## config.mk

```make
export PLATFORM = asap7
export DESIGN_NAME = out_port_uart_tx
export DESIGN_NICKNAME = d
export VERILOG_FILES = /design/src/rtl/out_port_uart_tx.sv
export SDC_FILE = /design/constraint.sdc
export NUM_CORES = 1
export LEC_CHECK = 0
export BUFFER_PORTS_ARGS = -buffer_cell BUFx3_ASAP7_75t_R
export CORE_MARGIN = 1.2
export CORE_UTILIZATION = 25
export CORNER = BC
export DETAILED_ROUTE_END_ITERATION = 10
export PLACE_DENSITY = 0.37
export REMOVE_ABC_BUFFERS = 1
export SKIP_LAST_GASP = 1
export SYNTH_ARGS = -nofsm -noshare
export SYNTH_HDL_FRONTEND = slang
export SYNTH_SLANG_ARGS = --single-unit
```

## constraint.sdc

```tcl
# times in ps, capacitances in fF
create_clock -name clk -period 480 [get_ports clk]
set_clock_uncertainty 10 [all_clocks]
set_input_delay 24 -clock clk [delete_from_list [all_inputs] [get_ports clk]]
set_output_delay 24 -clock clk [all_outputs]
set_load 1 [all_outputs]
```

## src/rtl/out_port_uart_tx.sv

```systemverilog
// out_port_uart_tx: serial transmitter for the CPU output port.
// Words written on the out-port strobe are queued in a small FIFO and each
// word is sent as four 8N1 UART frames, least-significant byte first. The
// write side never stalls: a write into a full FIFO is dropped and recorded
// in a sticky overflow flag, unless a pop frees a slot in the same cycle.
module out_port_uart_tx #(
   parameter int CLKS_PER_BIT = 868,
   parameter int FIFO_DEPTH   = 4
) (
   input  logic        clk,
   input  logic        reset,
   input  logic        out_port_enable,
   input  logic [31:0] out_port_data_in,
   input  logic        overflow_clr,
   output logic        tx,
   output logic        busy,
   output logic        fifo_full,
   output logic        fifo_empty,
   output logic        overflow
);

   localparam int PTR_W = $clog2(FIFO_DEPTH);
   localparam int CNT_W = PTR_W + 1;
   localparam logic [CNT_W-1:0] FULL_CNT  = CNT_W'(FIFO_DEPTH);
   localparam logic [PTR_W-1:0] PTR_LAST  = PTR_W'(FIFO_DEPTH - 1);
   localparam logic [15:0]      BAUD_LAST = 16'(CLKS_PER_BIT - 1);

   typedef enum logic [1:0] {
      IDLE  = 2'd0,
      START = 2'd1,
      DATA  = 2'd2,
      STOP  = 2'd3
   } state_t;

   // FIFO storage and bookkeeping
   logic [31:0]      mem_q [FIFO_DEPTH];
   logic [PTR_W-1:0] wr_ptr_q, wr_ptr_d;
   logic [PTR_W-1:0] rd_ptr_q, rd_ptr_d;
   logic [CNT_W-1:0] count_q, count_d;
   logic             overflow_q, overflow_d;
   logic             full_q, full_d;
   logic             empty_q, empty_d;

   // Shifter state
   state_t      state_q, state_d;
   logic [15:0] baud_cnt_q, baud_cnt_d;
   logic [2:0]  bit_idx_q, bit_idx_d;
   logic [1:0]  byte_idx_q, byte_idx_d;
   logic [31:0] shift_q, shift_d;
   logic        tx_q, tx_d;
   logic        busy_q, busy_d;

   // Handshake between the write side, the FIFO and the shifter
   logic pop;
   logic full_now;
   logic accept;
   logic drop;
   logic baud_last;

   // The shifter only pulls a word while sitting in IDLE; the registered count
   // means a word written this cycle is first seen by IDLE next cycle.
   assign pop       = (state_q == IDLE) && (count_q != '0);
   assign full_now  = (count_q == FULL_CNT);
   // A pop in the same cycle frees a slot, so a write into a full FIFO still lands.
   assign accept    = out_port_enable && (!full_now || pop);
   assign drop      = out_port_enable && full_now && !pop;
   assign baud_last = (baud_cnt_q == BAUD_LAST);

   // FIFO pointer, count, flag and overflow next-state logic
   always_comb begin
      wr_ptr_d   = wr_ptr_q;
      rd_ptr_d   = rd_ptr_q;
      count_d    = count_q;
      overflow_d = overflow_q;

      if (accept) begin
         wr_ptr_d = (wr_ptr_q == PTR_LAST) ? '0 : wr_ptr_q + PTR_W'(1);
      end
      if (pop) begin
         rd_ptr_d = (rd_ptr_q == PTR_LAST) ? '0 : rd_ptr_q + PTR_W'(1);
      end

      case ({accept, pop})
         2'b10:   count_d = count_q + CNT_W'(1);
         2'b01:   count_d = count_q - CNT_W'(1);
         default: count_d = count_q;
      endcase

      // A dropping write takes priority over a clear in the same cycle.
      if (drop) begin
         overflow_d = 1'b1;
      end else if (overflow_clr) begin
         overflow_d = 1'b0;
      end

      // Flags are registered copies of decodes of the next count.
      full_d  = (count_d == FULL_CNT);
      empty_d = (count_d == '0);
   end

   // Shifter next-state logic and registered serial outputs
   always_comb begin
      state_d    = state_q;
      baud_cnt_d = baud_cnt_q;
      bit_idx_d  = bit_idx_q;
      byte_idx_d = byte_idx_q;
      shift_d    = shift_q;

      case (state_q)
         IDLE: begin
            if (pop) begin
               shift_d    = mem_q[rd_ptr_q];
               byte_idx_d = '0;
               bit_idx_d  = '0;
               baud_cnt_d = '0;
               state_d    = START;
            end
         end

         START: begin
            if (baud_last) begin
               baud_cnt_d = '0;
               bit_idx_d  = '0;
               state_d    = DATA;
            end else begin
               baud_cnt_d = baud_cnt_q + 16'd1;
            end
         end

         DATA: begin
            if (baud_last) begin
               baud_cnt_d = '0;
               if (bit_idx_q == 3'd7) begin
                  state_d = STOP;
               end else begin
                  bit_idx_d = bit_idx_q + 3'd1;
               end
            end else begin
               baud_cnt_d = baud_cnt_q + 16'd1;
            end
         end

         STOP: begin
            if (baud_last) begin
               baud_cnt_d = '0;
               // Bytes of one word run back to back with no idle gap.
               if (byte_idx_q != 2'd3) begin
                  byte_idx_d = byte_idx_q + 2'd1;
                  state_d    = START;
               end else begin
                  state_d = IDLE;
               end
            end else begin
               baud_cnt_d = baud_cnt_q + 16'd1;
            end
         end

         default: begin
            state_d = IDLE;
         end
      endcase

      // Line level and busy follow the state being entered so that they
      // change on the same edge as the state register.
      case (state_d)
         START:   tx_d = 1'b0;
         DATA:    tx_d = shift_d[{byte_idx_d, bit_idx_d}];
         default: tx_d = 1'b1;
      endcase
      busy_d = (state_d != IDLE);
   end

   // Control registers; reset abandons any frame and discards queued words
   always_ff @(posedge clk or posedge reset) begin
      if (reset) begin
         wr_ptr_q   <= '0;
         rd_ptr_q   <= '0;
         count_q    <= '0;
         overflow_q <= 1'b0;
         full_q     <= 1'b0;
         empty_q    <= 1'b1;
         state_q    <= IDLE;
         baud_cnt_q <= '0;
         bit_idx_q  <= '0;
         byte_idx_q <= '0;
         tx_q       <= 1'b1;
         busy_q     <= 1'b0;
      end else begin
         wr_ptr_q   <= wr_ptr_d;
         rd_ptr_q   <= rd_ptr_d;
         count_q    <= count_d;
         overflow_q <= overflow_d;
         full_q     <= full_d;
         empty_q    <= empty_d;
         state_q    <= state_d;
         baud_cnt_q <= baud_cnt_d;
         bit_idx_q  <= bit_idx_d;
         byte_idx_q <= byte_idx_d;
         tx_q       <= tx_d;
         busy_q     <= busy_d;
      end
   end

   // Data registers: FIFO storage and shift word carry no reset, since the
   // count and state already mark their contents as invalid after reset.
   always_ff @(posedge clk) begin
      if (accept) begin
         mem_q[wr_ptr_q] <= out_port_data_in;
      end
      shift_q <= shift_d;
   end

   assign tx         = tx_q;
   assign busy       = busy_q;
   assign fifo_full  = full_q;
   assign fifo_empty = empty_q;
   assign overflow   = overflow_q;

endmodule

```

# Word level (Yosys, flattened, before mapping)
# Memory sizes are Yosys's and may differ from the RTL's.
# Index checks and enable logic that the tools add are counted.
[classes] addsub=7 mul=0 div_mod_pow=0 magnitude_cmp=1 n_eq_ne=15 shift=0 mux=31 bitwise_logic=0 n_reduce_logical=13
[op_table] operator="32-bit 2-to-1 mux" n=2
[op_table] operator="16-bit 2-to-1 mux" n=2
[op_table] operator="16-bit case mux with 2 select lines" n=1
[op_table] operator="2-bit 2-to-1 mux" n=10
[op_table] operator="16-bit by 1-bit adder with 16-bit output (second input constant)" n=1
[op_table] operator="16-bit by 10-bit == test with 1-bit output (second input constant)" n=1
[op_table] operator="2-bit == test (second input constant)" n=6
[op_table] operator="3-bit 2-to-1 mux" n=4
[op_table] operator="3-bit == test (second input constant)" n=3
[op_table] operator="3-bit case mux with 3 select lines" n=1
[op_table] operator="2-bit case mux with 4 select lines" n=1
[op_table] operator="2-bit by 1-bit adder with 2-bit output (second input constant)" n=3
[op_table] operator="3-bit by 1-bit adder with 3-bit output (second input constant)" n=2
[op_table] operator="2-bit by 1-bit == test with 1-bit output (second input constant)" n=3
[op_table] operator="5-bit by 6-bit less-than comparator with 1-bit output (second input constant)" n=1
[op_table] operator="1-bit 2-to-1 mux" n=6
[op_table] operator="3-bit case mux with 2 select lines" n=1
[op_table] operator="1-bit binary-select mux with 5-bit select" n=1
[op_table] operator="1-bit logical AND" n=4
[op_table] operator="2-bit != test (second input constant)" n=2
[op_table] operator="2-bit case mux with 2 select lines" n=1
[op_table] operator="2-bit nonzero test" n=2
[op_table] operator="3-bit logical NOT" n=1
[op_table] operator="3-bit nonzero test" n=1
[op_table] operator="6 further kinds" n=7
[totals] ff_bits=67 latch_bits=0 ramBits=128 romBits=0 inputBits=36 out_inout_bits=5 elab_cells=81 mem_count=1
[mem_list] name="mem_q" words=4 width=32 read_ports=1 rd_ports_with_merged_regs=0 wr=1 line="36" text="logic [31:0] mem_q [FIFO_DEPTH];"

# Depth between registers and ports, before layout
[logic_depth] depth_word=7 mapped_depth=13 depth_no_buf=11

# Worst setup path after synthesis
# OpenSTA, ideal clock, no wires.
[synth_timing] kind="register to register" from="register baud_cnt_q[1]" to="register baud_cnt_q[15]" arrival_ps=299.3 t_required_ps=464.8 path_slack_ps=165.6 stages_incl_launch_ff=11 n_path_buf=0 period_less_slack_ps=314.4 cell_sequence="DFFASRHQNx1 -> OR2x6 -> OR5x1 -> OR2x2 -> OR3x2 -> OR3x2 -> OR2x2 -> OR3x2 -> OR2x2 -> OA211x2 -> OR2x2"
[synth_between] elab_chain_cells=3 word_cells_on_any_way=4
[synth_rtl] item="from (decl)" line="46" text="logic [15:0] baud_cnt_q, baud_cnt_d;"
[synth_rtl] item="from (signal assigned)" line="196" text="baud_cnt_q <= baud_cnt_d;"
[synth_rtl] item="16-bit by 1-bit adder with 16-bit output / 16-bit by 10-bit == test with 1-bit output (equally long branches)"
[synth_rtl] item="16-bit 2-to-1 mux *" line="121, 131, 144"
[synth_rtl] item="16-bit case mux with 2 select lines *" line="109" text="case (state_q)"
# Every way passes the cells marked *; elsewhere a longest branch is shown, timed or not.
# A chain may end at the register's enable or synchronous reset.

# Worst setup path after layout
[layout_timing] from="register state_q[0]" to="register tx_q (netlist: tx)"
[layout_between] elab_chain_cells=7 word_cells_on_any_way=22
[layout_rtl] item="from (decl)" line="45" text="state_t state_q, state_d;"
[layout_rtl] item="from (signal assigned)" line="195" text="state_q <= state_d;"
[layout_rtl] item="2-bit logical NOT" line="62, 109"
[layout_rtl] item="1-bit logical AND" line="62" text="assign pop = (state_q == IDLE) && (count_q != '0);"
[layout_rtl] item="3-bit 2-to-1 mux" line="111" text="if (pop) begin"
[layout_rtl] item="3-bit case mux with 3 select lines *" line="109"
[layout_rtl] item="via bit_idx_d[1]" line="47" text="logic [2:0] bit_idx_q, bit_idx_d;"
[layout_rtl] item="1-bit binary-select mux with 5-bit select *" line="167" text="DATA: tx_d = shift_d[{byte_idx_d, bit_idx_d}];"
[layout_rtl] item="1-bit 2-to-1 mux (not written as such) *" line="167"
[layout_rtl] item="1-bit case mux with 2 select lines *" line="165" text="case (state_d)"
[layout_rtl] item="via tx_d" line="50" text="logic tx_q, tx_d;"
[layout_rtl] item="to (signal assigned)" line="199" text="tx_q <= tx_d;"
[layout_rtl] item="to (decl)" line="50"
# The timed path passes the listed nets; every way through them passes the cells marked *. The select of a mux whose other input is x is not followed.

==> summary.md <==
| Metric | Value |
|---|---|
| Die height | `25.3 um` |
| Top cells by count, synth | `AO21x1 (196), DFFHQNx1 (160), NOR2x1 (133)` |
| Die Span X | `25.3 um` |
| Synth Register Bits | `195` |
| Cts repair resizes | `0` |
| Simple-gate share of the synthesized area | `0.231` |
| Reg2reg start | `state_q[0]` |
| DR top layer | `M5` |
| Worst Hold Class | `in2reg` |
| Worst reg2reg endpoint | `tx` |
| GP Congestion | `0.535` |
| Status | `finished clean` |
| Hold Path Depth | `5` |
| Tot Pwr | `3.31 mW` |
| Max stage delay on crit path | `66 ps` |
| Switch Pwr | `1.08 mW` |
| Post-Layout Cell Count | `1379` |
| Number of global-route vias before repair | `8446` |
| Worst-Margin Slew | `234 ps` |
| Via count of the routed design | `8779` |
| Power per cell area | `21000 nW/um2` |
| CP Capture Type | `flop` |
| Routed Antenna Nets | `0` |
| Warnings, synthesis | `1` |
| Share of cells above drive strength 1 | `0.361` |
| Worst-Skew Late Latency | `65 ps` |
| Routed wire length | `2.89 mm` |
| Netlist cell types | `38` |
| Placed insts | `1188` |
| Site row count | `84` |
| First-pass GRT wire length | `4.50 mm` |
| Syn Area/Cell | `0.131 um2` |
| P_leak | `93.5 nW` |
| Buf/Inv on CP | `1` |
| Crit-path slowest cell | `NOR2x1` |
| Hold-critical path endpoint | `mem_q[2][8]` |
| M2 WL | `1.34 mm` |
| Leading post-synthesis cells by cell area | `DFFHQNx1 (36%), AO21x1 (13%), DFFASRHQNx1 (10%), NOR2x1 (8.9%), OA211x2 (4.6%)` |
| Root Buffer | `BUFx8` |
| Fin. Hold Viols | `0` |
| Post-CTS setup buffers | `0` |
| IO Pins | `41` |
| Area fraction in compound gates after synthesis | `0.235` |
| Power share of the sequential group | `0.391` |
| Most used cell, CP | `AO21x1` |
| Worst R2R Path Depth | `9` |
| Setup CP Type | `reg2reg` |
| Largest delay share family, worst path | `simple AND/OR/NAND/NOR gates` |
| Comb power frac | `0.399` |
| Top cell type's share of synthesized area | `0.357` |
| Adder-cell area share of the yosys netlist | `0` |
| Min Hold Slack | `4.29 ps` |
| Cell Chain, Critical Path | `NAND2x1 > NOR2x1 > OR3x1 > INVx3 > AO21x1 > AO21x1 > AND4x1 > NOR3x1 > AOI221x1` |
| Die area | `638 um2` |
| R2r setup slk | `112 ps` |
| HPWL Detailed | `1.82 mm` |
| Number of port buffers | `40` |
| TritonCTS clock tree | `done` |
| Net Sw Frac | `0.325` |
| Max Buffers Root-to-Sink | `2` |
| Post-route minimum period | `368 ps` |
| M4 WL post-DR | `84 um` |
| Wire per inst | `2.10 um` |
| Unrepaired setup endpoints after global routing | `false` |
| Post-layout util | `0.305` |
| CORE AREA | `517 um2` |
| FMAX | `2710 MHz` |
| Internal | `2.23 mW` |
| Worst setup SP type | `flop` |
| Dominant synthesized flop cell | `DFFHQNx1` |
| Clk sink count | `195` |
| Synth async-reset ratio | `0.179` |
| Worst endpoint required time | `516 ps` |
| Worst-path clk slew | `12 ps` |
| Gate Count Post-Synth | `998` |
| Critical Path Fanout Max | `23` |
| Fin crit share | `0.768` |
| Maxcap violations | `0` |
| Via/cell ratio | `6.37` |
| Drc violations | `0` |
| Depth of the CTS H-tree | `4` |
| Largest net degree at the start of global routing | `91` |
| Post-synth top area cell | `DFFHQNx1` |
| Post-synthesis xor/xnor area fraction | `0.00859` |
| Mapped cell area | `131 um2` |
| Pins Over Slew Limit | `0` |
| Most frequent cell after synthesis | `AO21x1` |
| CP arrival | `404 ps` |
| Clock power share | `0.209` |
| Antenna Cells | `0` |
| Starting Density | `0.253` |
| Register area share after synthesis | `0.459` |
| Area Overhead vs Synth | `20.7%` |
| Grt total ovfl | `0` |
| DRT Pass-1 Iters | `4` |
| GRT Overall Usage | `0.0567` |
| Combinational family with the most area after synthesis | `compound AO/OA/AOI/OAI gates` |
| Setup-failing EPs final | `0` |
| Violation count after the first detailed-route iteration | `157` |
| Hold Crit Start | `out_port_data_in[8]` |
| Relative slew slack | `0.270` |
| TritonCTS buffer count | `17` |
| Peak supply drop | `0.00418 V` |
| M3 wire len | `1.40 mm` |
| Final layout net count | `1234` |
[per-stage QoR]
stage               TNS (ps)  setup WS (ps)  instance area (um2)
global placement           0            116                  137
finish                     0            112                  158
global route               0           92.8                  158
detailed placement         0            110                  137
floorplan               -119          -88.1                  127
CTS                        0            106                  158
[registers in the layout (all words and copies together), names as in the netlist]
signal	count
shift_q	32
mem_q	128
tx	1
fifo_empty	1
rd_ptr_q	2
fifo_full	1
byte_idx_q	2
count_q	3
wr_ptr_q	2
bit_idx_q	3
overflow	1
baud_cnt_q	16
state_q	2
busy	1
[logic make-up after synthesis]
logic type,after synthesis
AO/OA/AOI/OAI,309
XOR/XNOR,7
buffers and inverters,151
flip-flops,195
other,1
AND/OR/NAND/NOR,335
[power by group through the flow]
stage	Combinational, mW	Clock [mW]	Sequential (mW)
2_1_floorplan	1.08	0	1.35
3_3_place_gp	1.25	0	1.32
3_5_place_dp	1.24	0	1.32
4_1_cts	1.34	0.708	1.30
5_1_grt	1.40	0.727	1.31
6_report	1.32	0.693	1.30
[worst max path at each step]
stage,startpoint,endpoint,cells past startpoint
floorplan,rd_ptr_q[0],tx,10
global placement,state_q[1],tx,9
detailed placement,state_q[1],tx,9
CTS,state_q[1],tx,9
global route,state_q[0],tx,9
finish,state_q[0],tx,9
[area by class of cell]
cell class	count	area (um2)
fillers	2483	359
multi-input cells	651	62.0
flip-flops and latches	195	59.9
repair buffers	211	16.5
clock buffers	20	6.09
well taps	168	4.90
inverters	87	3.86
clock inverters	12	2.81
tie cells	35	1.53
[tightest hold or removal path, cell delays in order]
cell    delay (ps)
BUFx2           10
BUFx2           12
BUFx3           11
BUFx2           15
AO21x1          15
[placed cells by master, fill, tap and decap left out, types with 2 or more instances in the layout]
| cell | synthesis | routed |
|---|---|---|
| OR4x1 | 5 | 5 |
| BUFx6f | 1 | 7 |
| INVx1 | 85 | 85 |
| NAND2x1 | 37 | 37 |
| AND4x1 | 5 | 5 |
| OR3x4 | 3 | 3 |
| AOI21x1 | 21 | 21 |
| DFFHQNx1 | 160 | 160 |
| OAI22x1 | 2 | 2 |
| DFFASRHQNx1 | 35 | 35 |
| CKINVDCx8 | 0 | 3 |
| OR3x1 | 25 | 25 |
| AND3x1 | 21 | 19 |
| OA21x2 | 23 | 23 |
| NOR2x1 | 133 | 133 |
| OR5x1 | 3 | 3 |
| XNOR2x2 | 7 | 7 |
| AND3x2 | 0 | 2 |
| OR2x2 | 32 | 32 |
| OAI21x1 | 7 | 7 |
| INVx3 | 2 | 4 |
| OR3x2 | 3 | 3 |
| OR4x2 | 2 | 2 |
| BUFx2 | 60 | 159 |
| OA22x2 | 3 | 3 |
| BUFx3 | 3 | 45 |
| AND2x2 | 61 | 61 |
| OA211x2 | 51 | 51 |
| TIEHIx1 | 1 | 35 |
| NOR3x1 | 2 | 2 |
| CKINVDCx5p33 | 0 | 2 |
| BUFx16f | 0 | 16 |
| AO21x1 | 196 | 196 |
[layer usage]
metal	global-route usage	vias up
M4	0.0168	57
M3	0.111	160
M6	0	0
M5	0.0181	0
M7	0	-
M2	0.131	4879
M1	-	3683
[what timing repair did]
| item | in CTS | in global routing |
|---|---|---|
| hold buffers | 159 | 0 |
| setup endpoints to repair | 0 | 0 |
| hold endpoints to repair | 132 | 0 |
Power figures use the tool's default switching activity.
